## src/rtl/bullet_frame_scheduler_pkg.sv

```systemverilog
// rtl/bullet_frame_scheduler_pkg.sv - shared encodings for the bullet frame scheduler
package bullet_frame_scheduler_pkg;

  localparam logic [1:0] GRANT_RENDER = 2'd0;
  localparam logic [1:0] GRANT_CLEAN  = 2'd1;
  localparam logic [1:0] GRANT_INSERT = 2'd2;
  localparam logic [1:0] GRANT_MOVE   = 2'd3;

  typedef enum logic [2:0] {
    ST_RENDER = 3'd0,
    ST_CLEAN  = 3'd1,
    ST_INSERT = 3'd2,
    ST_MOVE   = 3'd3,
    ST_IDLE   = 3'd4
  } state_t;

  // Bullet word: valid in bit 0, x above it, y on top.
  localparam int BULLET_W = 24;
  localparam int BW_VALID = 0;
  localparam int BW_X_LSB = 1;
  localparam int BW_X_MSB = 12;
  localparam int BW_Y_LSB = 13;
  localparam int BW_Y_MSB = 23;

  localparam int WD_W = 13;

  function automatic logic [BULLET_W-1:0] pack_bullet(input logic [11:0] x,
                                                      input logic [10:0] y);
    logic [BULLET_W-1:0] w;
    w                   = '0;
    w[BW_VALID]         = 1'b1;
    w[BW_X_MSB:BW_X_LSB] = x;
    w[BW_Y_MSB:BW_Y_LSB] = y;
    return w;
  endfunction

  function automatic logic [1:0] grant_of(input state_t s);
    case (s)
      ST_CLEAN:  return GRANT_CLEAN;
      ST_INSERT: return GRANT_INSERT;
      ST_MOVE:   return GRANT_MOVE;
      default:   return GRANT_RENDER;
    endcase
  endfunction

  function automatic logic is_phase(input state_t s);
    return (s == ST_CLEAN) || (s == ST_INSERT) || (s == ST_MOVE);
  endfunction

endpackage

```

## src/rtl/bullet_frame_scheduler_fire_latch.sv

```systemverilog
// rtl/bullet_frame_scheduler_fire_latch.sv - fire edge capture, pending shot and drop counter
module bullet_frame_scheduler_fire_latch
  import bullet_frame_scheduler_pkg::*;
#(
  parameter int DROP_W = 8
) (
  input  logic                clock,
  input  logic                reset,
  input  logic                fire,
  input  logic [11:0]         x_axis,
  input  logic [10:0]         y_axis,
  input  logic                consume,
  output logic                fire_valid,
  output logic [BULLET_W-1:0] fire_data,
  output logic [DROP_W-1:0]   dropped
);

  logic                fire_prev_q, fire_prev_d;
  logic                valid_q, valid_d;
  logic [BULLET_W-1:0] data_q, data_d;
  logic [DROP_W-1:0]   drop_q, drop_d;
  logic                fall;

  always_comb begin
    fall        = fire_prev_q & ~fire;
    fire_prev_d = fire;
    valid_d     = valid_q;
    data_d      = data_q;
    drop_d      = drop_q;
    // A shot arriving as the pending one is consumed becomes the new pending shot.
    if (consume) begin
      valid_d = fall;
      if (fall) data_d = pack_bullet(x_axis, y_axis);
    end else if (fall) begin
      if (!valid_q) begin
        valid_d = 1'b1;
        data_d  = pack_bullet(x_axis, y_axis);
      end else if (!(&drop_q)) begin
        drop_d = drop_q + DROP_W'(1);
      end
    end
  end

  always_ff @(posedge clock) begin
    if (reset) begin
      fire_prev_q <= 1'b0;
      valid_q     <= 1'b0;
      data_q      <= '0;
      drop_q      <= '0;
    end else begin
      fire_prev_q <= fire_prev_d;
      valid_q     <= valid_d;
      data_q      <= data_d;
      drop_q      <= drop_d;
    end
  end

  assign fire_valid = valid_q;
  assign fire_data  = data_q;
  assign dropped    = drop_q;

endmodule

```

## src/rtl/bullet_frame_scheduler.sv

```systemverilog
// rtl/bullet_frame_scheduler.sv - vblank update sequencer and bullet memory port arbiter
module bullet_frame_scheduler
  import bullet_frame_scheduler_pkg::*;
#(
  parameter int TIMEOUT = 4096,
  parameter int DROP_W  = 8
) (
  input  logic              clock,
  input  logic              reset,
  input  logic              frame_start,
  input  logic              vblank,
  input  logic              fire,
  input  logic [11:0]       x_axis,
  input  logic [10:0]       y_axis,
  input  logic              done_clean,
  input  logic              done_insert,
  input  logic              done_move,
  output logic              start_clean,
  output logic              start_insert,
  output logic              start_move,
  output logic [1:0]        grant,
  output logic              calc,
  output logic              fire_valid,
  output logic [23:0]       fire_data,
  output logic              overrun,
  output logic [DROP_W-1:0] dropped
);

  localparam logic [WD_W-1:0] WD_LAST = WD_W'(TIMEOUT - 1);

  state_t          state_q, state_d;
  logic [WD_W-1:0] wd_q, wd_d;
  logic [1:0]      grant_q, grant_d;
  logic            calc_q, calc_d;
  logic            overrun_q, overrun_d;
  logic            start_clean_q, start_clean_d;
  logic            start_insert_q, start_insert_d;
  logic            start_move_q, start_move_d;
  logic            consume;
  logic            wd_hit;

  bullet_frame_scheduler_fire_latch #(
    .DROP_W (DROP_W)
  ) u_fire_latch (
    .clock      (clock),
    .reset      (reset),
    .fire       (fire),
    .x_axis     (x_axis),
    .y_axis     (y_axis),
    .consume    (consume),
    .fire_valid (fire_valid),
    .fire_data  (fire_data),
    .dropped    (dropped)
  );

  always_comb begin
    state_d   = state_q;
    overrun_d = overrun_q;
    consume   = 1'b0;
    wd_hit    = (wd_q == WD_LAST);
    // Losing vblank mid-update beats a done pulse; a done beats the watchdog.
    case (state_q)
      ST_RENDER: begin
        if (frame_start && vblank) state_d = ST_CLEAN;
      end
      ST_CLEAN: begin
        if (!vblank) begin
          state_d   = ST_RENDER;
          overrun_d = 1'b1;
        end else if (done_clean) begin
          state_d = fire_valid ? ST_INSERT : ST_MOVE;
        end else if (wd_hit) begin
          state_d   = ST_IDLE;
          overrun_d = 1'b1;
        end
      end
      ST_INSERT: begin
        if (!vblank) begin
          state_d   = ST_RENDER;
          overrun_d = 1'b1;
        end else if (done_insert) begin
          state_d = ST_MOVE;
          consume = 1'b1;
        end else if (wd_hit) begin
          state_d   = ST_IDLE;
          overrun_d = 1'b1;
        end
      end
      ST_MOVE: begin
        if (!vblank) begin
          state_d   = ST_RENDER;
          overrun_d = 1'b1;
        end else if (done_move) begin
          state_d = ST_IDLE;
        end else if (wd_hit) begin
          state_d   = ST_IDLE;
          overrun_d = 1'b1;
        end
      end
      ST_IDLE: begin
        if (!vblank) state_d = ST_RENDER;
      end
      default: state_d = ST_RENDER;
    endcase

    // Registered outputs are computed from the next state so they line up with it.
    grant_d        = grant_of(state_d);
    calc_d         = (state_d != ST_RENDER);
    start_clean_d  = (state_d == ST_CLEAN)  && (state_q != ST_CLEAN);
    start_insert_d = (state_d == ST_INSERT) && (state_q != ST_INSERT);
    start_move_d   = (state_d == ST_MOVE)   && (state_q != ST_MOVE);
    wd_d           = ((state_d != state_q) || !is_phase(state_q)) ? '0 : wd_q + WD_W'(1);
  end

  always_ff @(posedge clock) begin
    if (reset) begin
      state_q        <= ST_RENDER;
      wd_q           <= '0;
      grant_q        <= GRANT_RENDER;
      calc_q         <= 1'b0;
      overrun_q      <= 1'b0;
      start_clean_q  <= 1'b0;
      start_insert_q <= 1'b0;
      start_move_q   <= 1'b0;
    end else begin
      state_q        <= state_d;
      wd_q           <= wd_d;
      grant_q        <= grant_d;
      calc_q         <= calc_d;
      overrun_q      <= overrun_d;
      start_clean_q  <= start_clean_d;
      start_insert_q <= start_insert_d;
      start_move_q   <= start_move_d;
    end
  end

  assign grant        = grant_q;
  assign calc         = calc_q;
  assign overrun      = overrun_q;
  assign start_clean  = start_clean_q;
  assign start_insert = start_insert_q;
  assign start_move   = start_move_q;

endmodule

```

## config.mk

```make
export PLATFORM = ihp-sg13g2
export DESIGN_NAME = bullet_frame_scheduler
export DESIGN_NICKNAME = d
export VERILOG_FILES = /design/src/rtl/bullet_frame_scheduler_pkg.sv /design/src/rtl/bullet_frame_scheduler_fire_latch.sv /design/src/rtl/bullet_frame_scheduler.sv
export SDC_FILE = /design/constraint.sdc
export NUM_CORES = 1
export LEC_CHECK = 0
export BUFFER_PORTS_ARGS = -buffer_cell sg13g2_buf_2
export CAP_MARGIN = 40
export CORE_ASPECT_RATIO = 1.2
export CORE_MARGIN = 20
export CORE_UTILIZATION = 54
export DETAILED_ROUTE_END_ITERATION = 7
export GPL_ROUTABILITY_DRIVEN = 1
export PLACE_DENSITY_LB_ADDON = 0.12
export SYNTH_ARGS = -nofsm -noshare
export SYNTH_HDL_FRONTEND = slang
export SYNTH_SLANG_ARGS = --single-unit
```

## constraint.sdc

```tcl
create_clock -name clock -period 1.7 [get_ports clock]
set_input_delay 0.255 -clock clock [delete_from_list [all_inputs] [get_ports clock]]
set_output_delay 0.255 -clock clock [all_outputs]
set_load 0.005 [all_outputs]
```

==> results of run 1 <==
==> sequential cells by signal, summed over array words and instances, names as in the netlist <==
register / cells
u_fire_latch.fire_prev_q: 1
start_clean: 1
state_q: 3
start_move: 1
wd_q: 13
u_fire_latch.fire_valid: 1
calc: 1
u_fire_latch.dropped: 8
grant: 2
overrun: 1
u_fire_latch.fire_data: 24
start_insert: 1
==> worst max-delay path: cells and delay by family, from the launching register on <==
| family | cells | cell delay [ns] |
|---|---|---|
| simple gates | 4 | 0.83 |
| flops | 1 | 0.22 |
| buf+inv | 1 | 0.15 |
| compound gates | 1 | 0.15 |
==> cell families after synthesis <==
kind of cell	after synthesis	synth area share
and+or+nand+nor	136	0.2422
AOI/OAI and AO/OA	61	0.1176
DFF	57	0.5554
buffers and inverters	27	0.04222
xor gates and xnor gates	13	0.03753
muxes	1	0.003609
other	1	0.001444
==> path summary, 6_finish.rpt <==
kind | endpoint | slack [ns] | depth (start not counted)
setup / recovery | start_move$_SDFF_PP0_ | 0.20 | 6
hold / removal | u_fire_latch.fire_data[23]$_SDFFE_PP0P_ | 0.09 | 3
setup reg to reg | start_move$_SDFF_PP0_ | 0.20 | 6
hold reg to reg | overrun$_SDFFE_PP0P_ | 0.29 | 2
==> stage by stage <==
stage	total power [µW]	instances	cell area [µm²]	setup slack, ns	util
after CTS	3137	453	6514	0.2074	0.7266
after global placement	2014	429	6084	0.3027	0.6786
after floorplan	1950	352	5434	0.4611	-
final	3117	453	6514	0.2024	0.7266
after global routing	3226	453	6514	0.08561	0.7266
after detailed placement	2015	429	6084	0.2152	0.6786
==> per-layer routing <==
metal	routed length, µm	global-route usage	vias up
Metal5	0	0	-
Metal4	237	0	0
Metal3	3525	0.09337	52
Metal2	5827	0.2075	1050
Metal1	-	-	1300
==> cells in the mapped netlist, types with 6 or more instances <==
| cell | n | area [µm²] |
|---|---|---|
| xnor2_1 | 10 | 145.2 |
| and2_1 | 6 | 54.43 |
| nand3_1 | 8 | 72.58 |
| o21ai_1 | 11 | 99.79 |
| a21oi_1 | 39 | 353.8 |
| and3_1 | 16 | 203.2 |
| buf_1 | 6 | 43.55 |
| nor2b_1 | 7 | 63.50 |
| nand2_1 | 59 | 428.2 |
| nor3_1 | 7 | 63.50 |
| inv_1 | 12 | 65.32 |
| or3_1 | 6 | 76.20 |
| dfrbpq_1 | 57 | 2792 |
| nor2_1 | 10 | 72.58 |
==> area by class of cell <==
| cell class | instances | area [µm²] |
|---|---|---|
| sequential | 57 | 2792 |
| clock buffer | 17 | 391.9 |
| inverter | 12 | 65.32 |
| tie | 57 | 413.7 |
| multi-input combinational | 211 | 2016 |
| timing repair buffer | 92 | 796.5 |
| fill | 429 | 2451 |
| clock inverter | 7 | 38.10 |
==> power groups by stage <==
stage	combinational (µW)	sequential (µW)	clock, µW
6_report	138	1860	1120
5_1_grt	154	1860	1210
4_1_cts	136	1860	1140
2_1_floorplan	73.3	1880	0
3_3_place_gp	135	1880	0
3_5_place_dp	135	1880	0
==> impl_metrics.py, run 1 <==
metrics = {
    "outcome": {
        "status": "complete, but fails checks",
        "violations": "fanout limit",
    },
    "hold_path": {
        "hp-start": "y_axis[10]",
        "hold_path.class": "in -> reg",
    },
    "timing": {
        "fin_hold_ws_ns": 0.09330,
        "grt_setup_unrepaired": "false",
        "hold_violations": 0,
        "fin_skew_ns": 0.003737,
        "fin_tns_setup_ns": 0,
        "setup_viol": 0,
        "slew_headroom": 0.8466,
        "max_freq_mhz": 667.7,
        "drv_fanout": 1,
        "worstMarginPinSlew_ns": 0.3847,
        "min_period_ns": 1.498,
        "fin_crit_sh": 0.8810,
        "drv_slew": 0,
    },
    "worst_setup_path": {
        "cp.arrival_ns": 1.69,
        "r2r_start": "wd_q[0]$_SDFF_PP0_",
        "path_class": "reg -> reg",
        "startpoint": "wd_q[0]$_SDFF_PP0_",
        "worstPathRequired_ns": 1.89,
        "path_max_fanout": 5,
        "crit_path_start_kind": "flip-flop",
        "slowest_delay_ns": 0.31,
        "cpMostUsedCell": "nor3_1",
        "endpoint_kind": "flip-flop",
        "cp_slowest_cell": "nor3_1",
        "crit_chain": "nand4_1 -> buf_1 -> nor3_1 -> a21oi_1 -> nor3_1 -> nor4_1",
    },
    "global_routing": {
        "grt_max_degree": 17,
        "overflow": 0,
        "grt_pass1_vias": 2326,
        "grt_pass1_wl_mm": 14.87,
        "antenna_found_initial": 0,
        "track_usage": 0.07221,
    },
    "routing": {
        "routed_wl_mm": 9.590,
        "remaining_drc_errors": 0,
        "drtPass1Iterations": 4,
        "post_drt_via_cell_ratio": 5.302,
        "drt_iter0_drc": 177,
        "vias": 2402,
        "wl_per_cell_um": 21.17,
        "drtAntennaViolNets": 0,
    },
    "die": {
        "coreArea_mm2": 0.008965,
        "fp-row-count": 27,
        "die_w_um": 128.1,
        "tap_cells": 0,
        "dieArea_mm2": 0.01866,
        "die_h_um": 145.7,
        "start_util": 0.5608,
        "ios": 71,
    },
    "clock_network": {
        "cts_tree": "built",
        "cts_root_buffer": "buf_4",
        "clkLatencyLatePin_ns": 0.33,
        "cts_buffers": 17,
        "cts.clk_slew.worst_paths_ns": 0.03,
        "cts_resized": 0,
        "cts_num_sinks": 57,
        "cts_setup_buffers": 0,
        "postCtsHoldBufs": 0,
        "clk_path_buf_depth": 2,
        "htree_levels": 4,
    },
    "power_and_ir_drop": {
        "intPower_uw": 2628,
        "swShare": 0.1570,
        "leakagePower_uw": 0.1866,
        "clockPowerShare": 0.359,
        "pwr-share-comb": 0.044,
        "p_per_area_mw_per_mm2": 478.6,
        "vdd_ir_drop_max_mv": 4.910,
        "pwr-share-seq": 0.597,
        "power.switching_uw": 489.3,
    },
    "yosys": {
        "synth_cell_types": 32,
        "yosys_warnings": 1,
        "synthCells": 296,
        "synthFlopType": "dfrbpq_1",
        "synth_area_mm2": 0.005028,
        "yosysSeqAreaShare": 0.5554,
        "synth.avg_cell_area_um2": 16.99,
        "ys_seq_elements": 57,
    },
    "finish": {
        "final_common_cell": "buf_2",
        "fin_nets": 479,
        "layout_common_cells": "buf_2 (71), nand2_1 (59), dfrbpq_1 (57), tiehi (57), a21oi_1 (39)",
        "syn2layout_area_growth_pct": 29.56,
        "antenna_cells_inserted": 0,
        "drive_gt1_frac": 0.2031,
    },
    "place": {
        "place.gp.congestion": 0.4531,
        "post-dp-hpwl_mm": 7.491,
        "io_buffers": 70,
    },
    "run": {
        "max-cap-violations": 0,
    },
}
No activity file was read; power rests on OpenSTA's default activity.
==> inputs of run 2 (changes only) <==
--- a/config.mk
+++ b/config.mk
@@ -5,6 +5,7 @@
 export SDC_FILE = /design/constraint.sdc
 export NUM_CORES = 1
 export LEC_CHECK = 0
+export ABC_AREA = 1
 export BUFFER_PORTS_ARGS = -buffer_cell sg13g2_buf_2
 export CAP_MARGIN = 40
 export CORE_ASPECT_RATIO = 1.2
==> run 2 against run 1 <==
  * The run ends with fanout limit, setup timing unresolved
  * Cell area up 6.2%
  * Combinational power increased by 30%
  * Register-to-register slack worse by 0.23 ns
  * Sequential cell count unchanged
  * Non-clock buffer count increased by 20
  * Utilization grew 4.9 points
  * Count of clock-buffer cells in the layout grew 7
  * Sequential power hardly changed
  * Clock power is 5% higher
  * Sequential share of layout area down 2.4 points
  * Global-route usage barely moved
  * Via count up 0.67%
==> impl_metrics.py, run 2 <==
metrics = {
    "outcome": {
        "status": "complete, but fails checks",
        "violations": "fanout limit, setup timing",
    },
    "routing": {
        "drt_iter0_drc": 244,
        "remaining_drc_errors": 0,
        "wl_per_cell_um": 20.44,
        "routed_wl_mm": 9.975,
        "drtAntennaViolNets": 0,
        "post_drt_via_cell_ratio": 4.955,
        "vias": 2418,
        "drtPass1Iterations": 4,
    },
    "finish": {
        "layout_common_cells": "buf_2 (75), nor2_1 (58), tiehi (57)",
        "final_common_cell": "buf_2",
        "fin_cells": 488,
        "drive_gt1_frac": 0.3012,
        "antenna_cells_inserted": 0,
        "fin_util": 0.7755,
        "largest_reg_flops": 24,
        "syn2layout_area_growth_pct": 38.73,
        "fin_nets": 507,
    },
    "timing": {
        "fin_tns_setup_ns": -0.09495,
        "fin_crit_sh": 1.015,
        "max_freq_mhz": 579.5,
        "timing.final.ws_setup_ns": -0.02550,
        "setup_viol": 12,
        "grt_setup_unrepaired": "true",
        "fin_skew_ns": 0.007865,
        "drv_fanout": 1,
        "slew_headroom": 0.9164,
        "worstMarginPinSlew_ns": 0.2097,
        "min_period_ns": 1.726,
        "drv_slew": 0,
        "hold_violations": 0,
    },
    "worst_setup_path": {
        "startpoint": "wd_q[0]$_SDFF_PP0_",
        "endpoint_kind": "flip-flop",
        "path_class": "reg -> reg",
        "crit_chain": "nand3_1 -> nor3_2 -> nand4_1 -> nor3_2 -> nand4_1 -> nand2_1 -> nand2_2 -> nand2_2 -> a21oi_2 -> buf_2 -> buf_2 -> o21ai_1 -> nor2_1",
        "rr_worst_depth": 13,
        "worstPathRequired_ns": 1.91,
        "cp.arrival_ns": 1.94,
        "slowest_delay_ns": 0.20,
        "crit_path_start_kind": "flip-flop",
        "path_max_fanout": 5,
        "cp_slowest_cell": "dfrbpq_2",
        "r2r_start": "wd_q[0]$_SDFF_PP0_",
    },
    "hold_path": {
        "whs_path_depth": 2,
        "hold_path.class": "in -> reg",
        "hp-start": "reset",
    },
    "global_routing": {
        "grt_pass1_vias": 2342,
        "overflow": 0,
        "grt_max_degree": 17,
        "antenna_found_initial": 0,
        "track_usage": 0.07208,
        "grt_pass1_wl_mm": 14.54,
    },
    "clock_network": {
        "cts.clk_slew.worst_paths_ns": 0.03,
        "cts_num_sinks": 57,
        "clkLatencyLatePin_ns": 0.33,
        "clk_path_buf_depth": 2,
        "cts_root_buffer": "buf_4",
        "postCtsHoldBufs": 0,
        "htree_levels": 4,
        "cts_buffers": 17,
        "cts_tree": "built",
    },
    "yosys": {
        "synth-simple-area-share": 0.2494,
        "yosysMostFrequentCell": "nor2_1",
        "synth.area.top_cells": "dfrbpq_1 (56%), nor2_1 (8.6%), nand2_1 (5.4%), o21ai_1 (5.1%), nor3_2 (3.9%)",
        "synthCells": 300,
        "yosysTopAreaCell": "dfrbpq_1",
        "synth_cell_types": 26,
        "synth_commonest_cells": "nor2_1 (59), dfrbpq_1 (57), nand2_1 (37)",
        "synthFlopType": "dfrbpq_1",
        "ys_seq_elements": 57,
        "synthXorXnorAreaFrac": 0.03495,
        "synth_compound_area_frac": 0.08737,
        "synth.avg_cell_area_um2": 16.61,
        "synth_mux_area_frac": 0,
        "yosysSeqAreaShare": 0.5602,
        "yosys_warnings": 1,
        "synth.top_cell.area_share": 0.5602,
        "synth_area_mm2": 0.004984,
        "synth_comb_area_leader": "simple AND/OR/NAND/NOR gates",
    },
    "die": {
        "coreArea_mm2": 0.008916,
        "ios": 71,
        "die_h_um": 145.2,
        "die_w_um": 127.7,
        "fp-row-count": 27,
        "start_util": 0.5590,
        "tap_cells": 0,
        "dieArea_mm2": 0.01855,
    },
    "place": {
        "io_buffers": 70,
        "dp.cells": 440,
        "place.gp.congestion": 0.5366,
        "post-dp-hpwl_mm": 7.305,
        "dp_slack_ns": 0.02765,
    },
    "power_and_ir_drop": {
        "p_per_area_mw_per_mm2": 468.5,
        "leakagePower_uw": 0.1695,
        "vdd_ir_drop_max_mv": 5.854,
    },
    "run": {
        "max-cap-violations": 0,
    },
}
## run 2: cell count changes after synthesis, moves of 12 or more
cell	change
nor2_1	+49
a21oi_1	-22
nand2_1	-22
o21ai_1	+17
and3_1	-16
inv_1	+14
nor3_2	+12
## run 2: cells by family after synthesis
kind of cell / Yosys count
buf+inv: 39
simple gates: 144
flops: 57
compound gates: 47
other cells: 1
xor+xnor: 12
## run 2: repair_timing
item | in CTS | in global routing
hold endpoints to repair | 0 | 0
setup buffers | 0 | 17
endpoints found under the setup margin | 0 | 46
gates resized for setup | 0 | 33
## run 2: power by group
| group | internal, µW | switching, µW |
|---|---|---|
| Sequential | 1860 | 15.2 |
| Clock | 766 | 417 |
| Combinational | 81.2 | 98.1 |
## run 2: final cells by class
class,count,area [µm²]
Clock buffer,24,442.7
Clock inverter,7,38.10
Fill cell,392,2001
Inverter,28,177.8
Multi-Input combinational cell,203,1938
Sequential cell,57,2796
Tie cell,57,413.7
Timing Repair Buffer,112,1109
## run 2: worst paths after layout
check	to	slack, ns
worst max-delay path	u_fire_latch.fire_data[15]$_SDFFE_PP0P_	-0.03
worst min-delay path	u_fire_latch.dropped[4]$_SDFFE_PP0P_	0.09
worst max register to register	u_fire_latch.fire_data[15]$_SDFFE_PP0P_	-0.03
worst min register to register	wd_q[0]$_SDFF_PP0_	0.28
## run 2: critical path: cells and delay by family (launching register included)
| kind | cells | cell delay, ns |
|---|---|---|
| AO/OA/AOI/OAI | 2 | 0.23 |
| buffers and inverters | 2 | 0.21 |
| flip-flops | 1 | 0.20 |
| AND/OR/NAND/NOR | 9 | 0.98 |
## run 2: stage by stage
| step | instance area [µm²] | total power, µW | hold WS, ns |
|---|---|---|---|
| finish | 6915 | 3240 | 0.09117 |
| global route | 6915 | 3345 | 0.07293 |
| CTS | 6597 | 3231 | 0.08005 |
| detailed placement | 6116 | 2048 | 0.2732 |
| global placement | 6116 | 2044 | 0.2674 |
| floorplan | 5432 | 1977 | 0.2602 |
## run 2: metal layers
metal	wire, µm	global-route usage	part of all wire	up-vias
Metal3	3985	0.1121	0.40	49
Metal5	0	0	0	-
Metal4	216	0	0.022	0
Metal2	5774	0.1836	0.58	1058
Metal1	-	-	-	1311
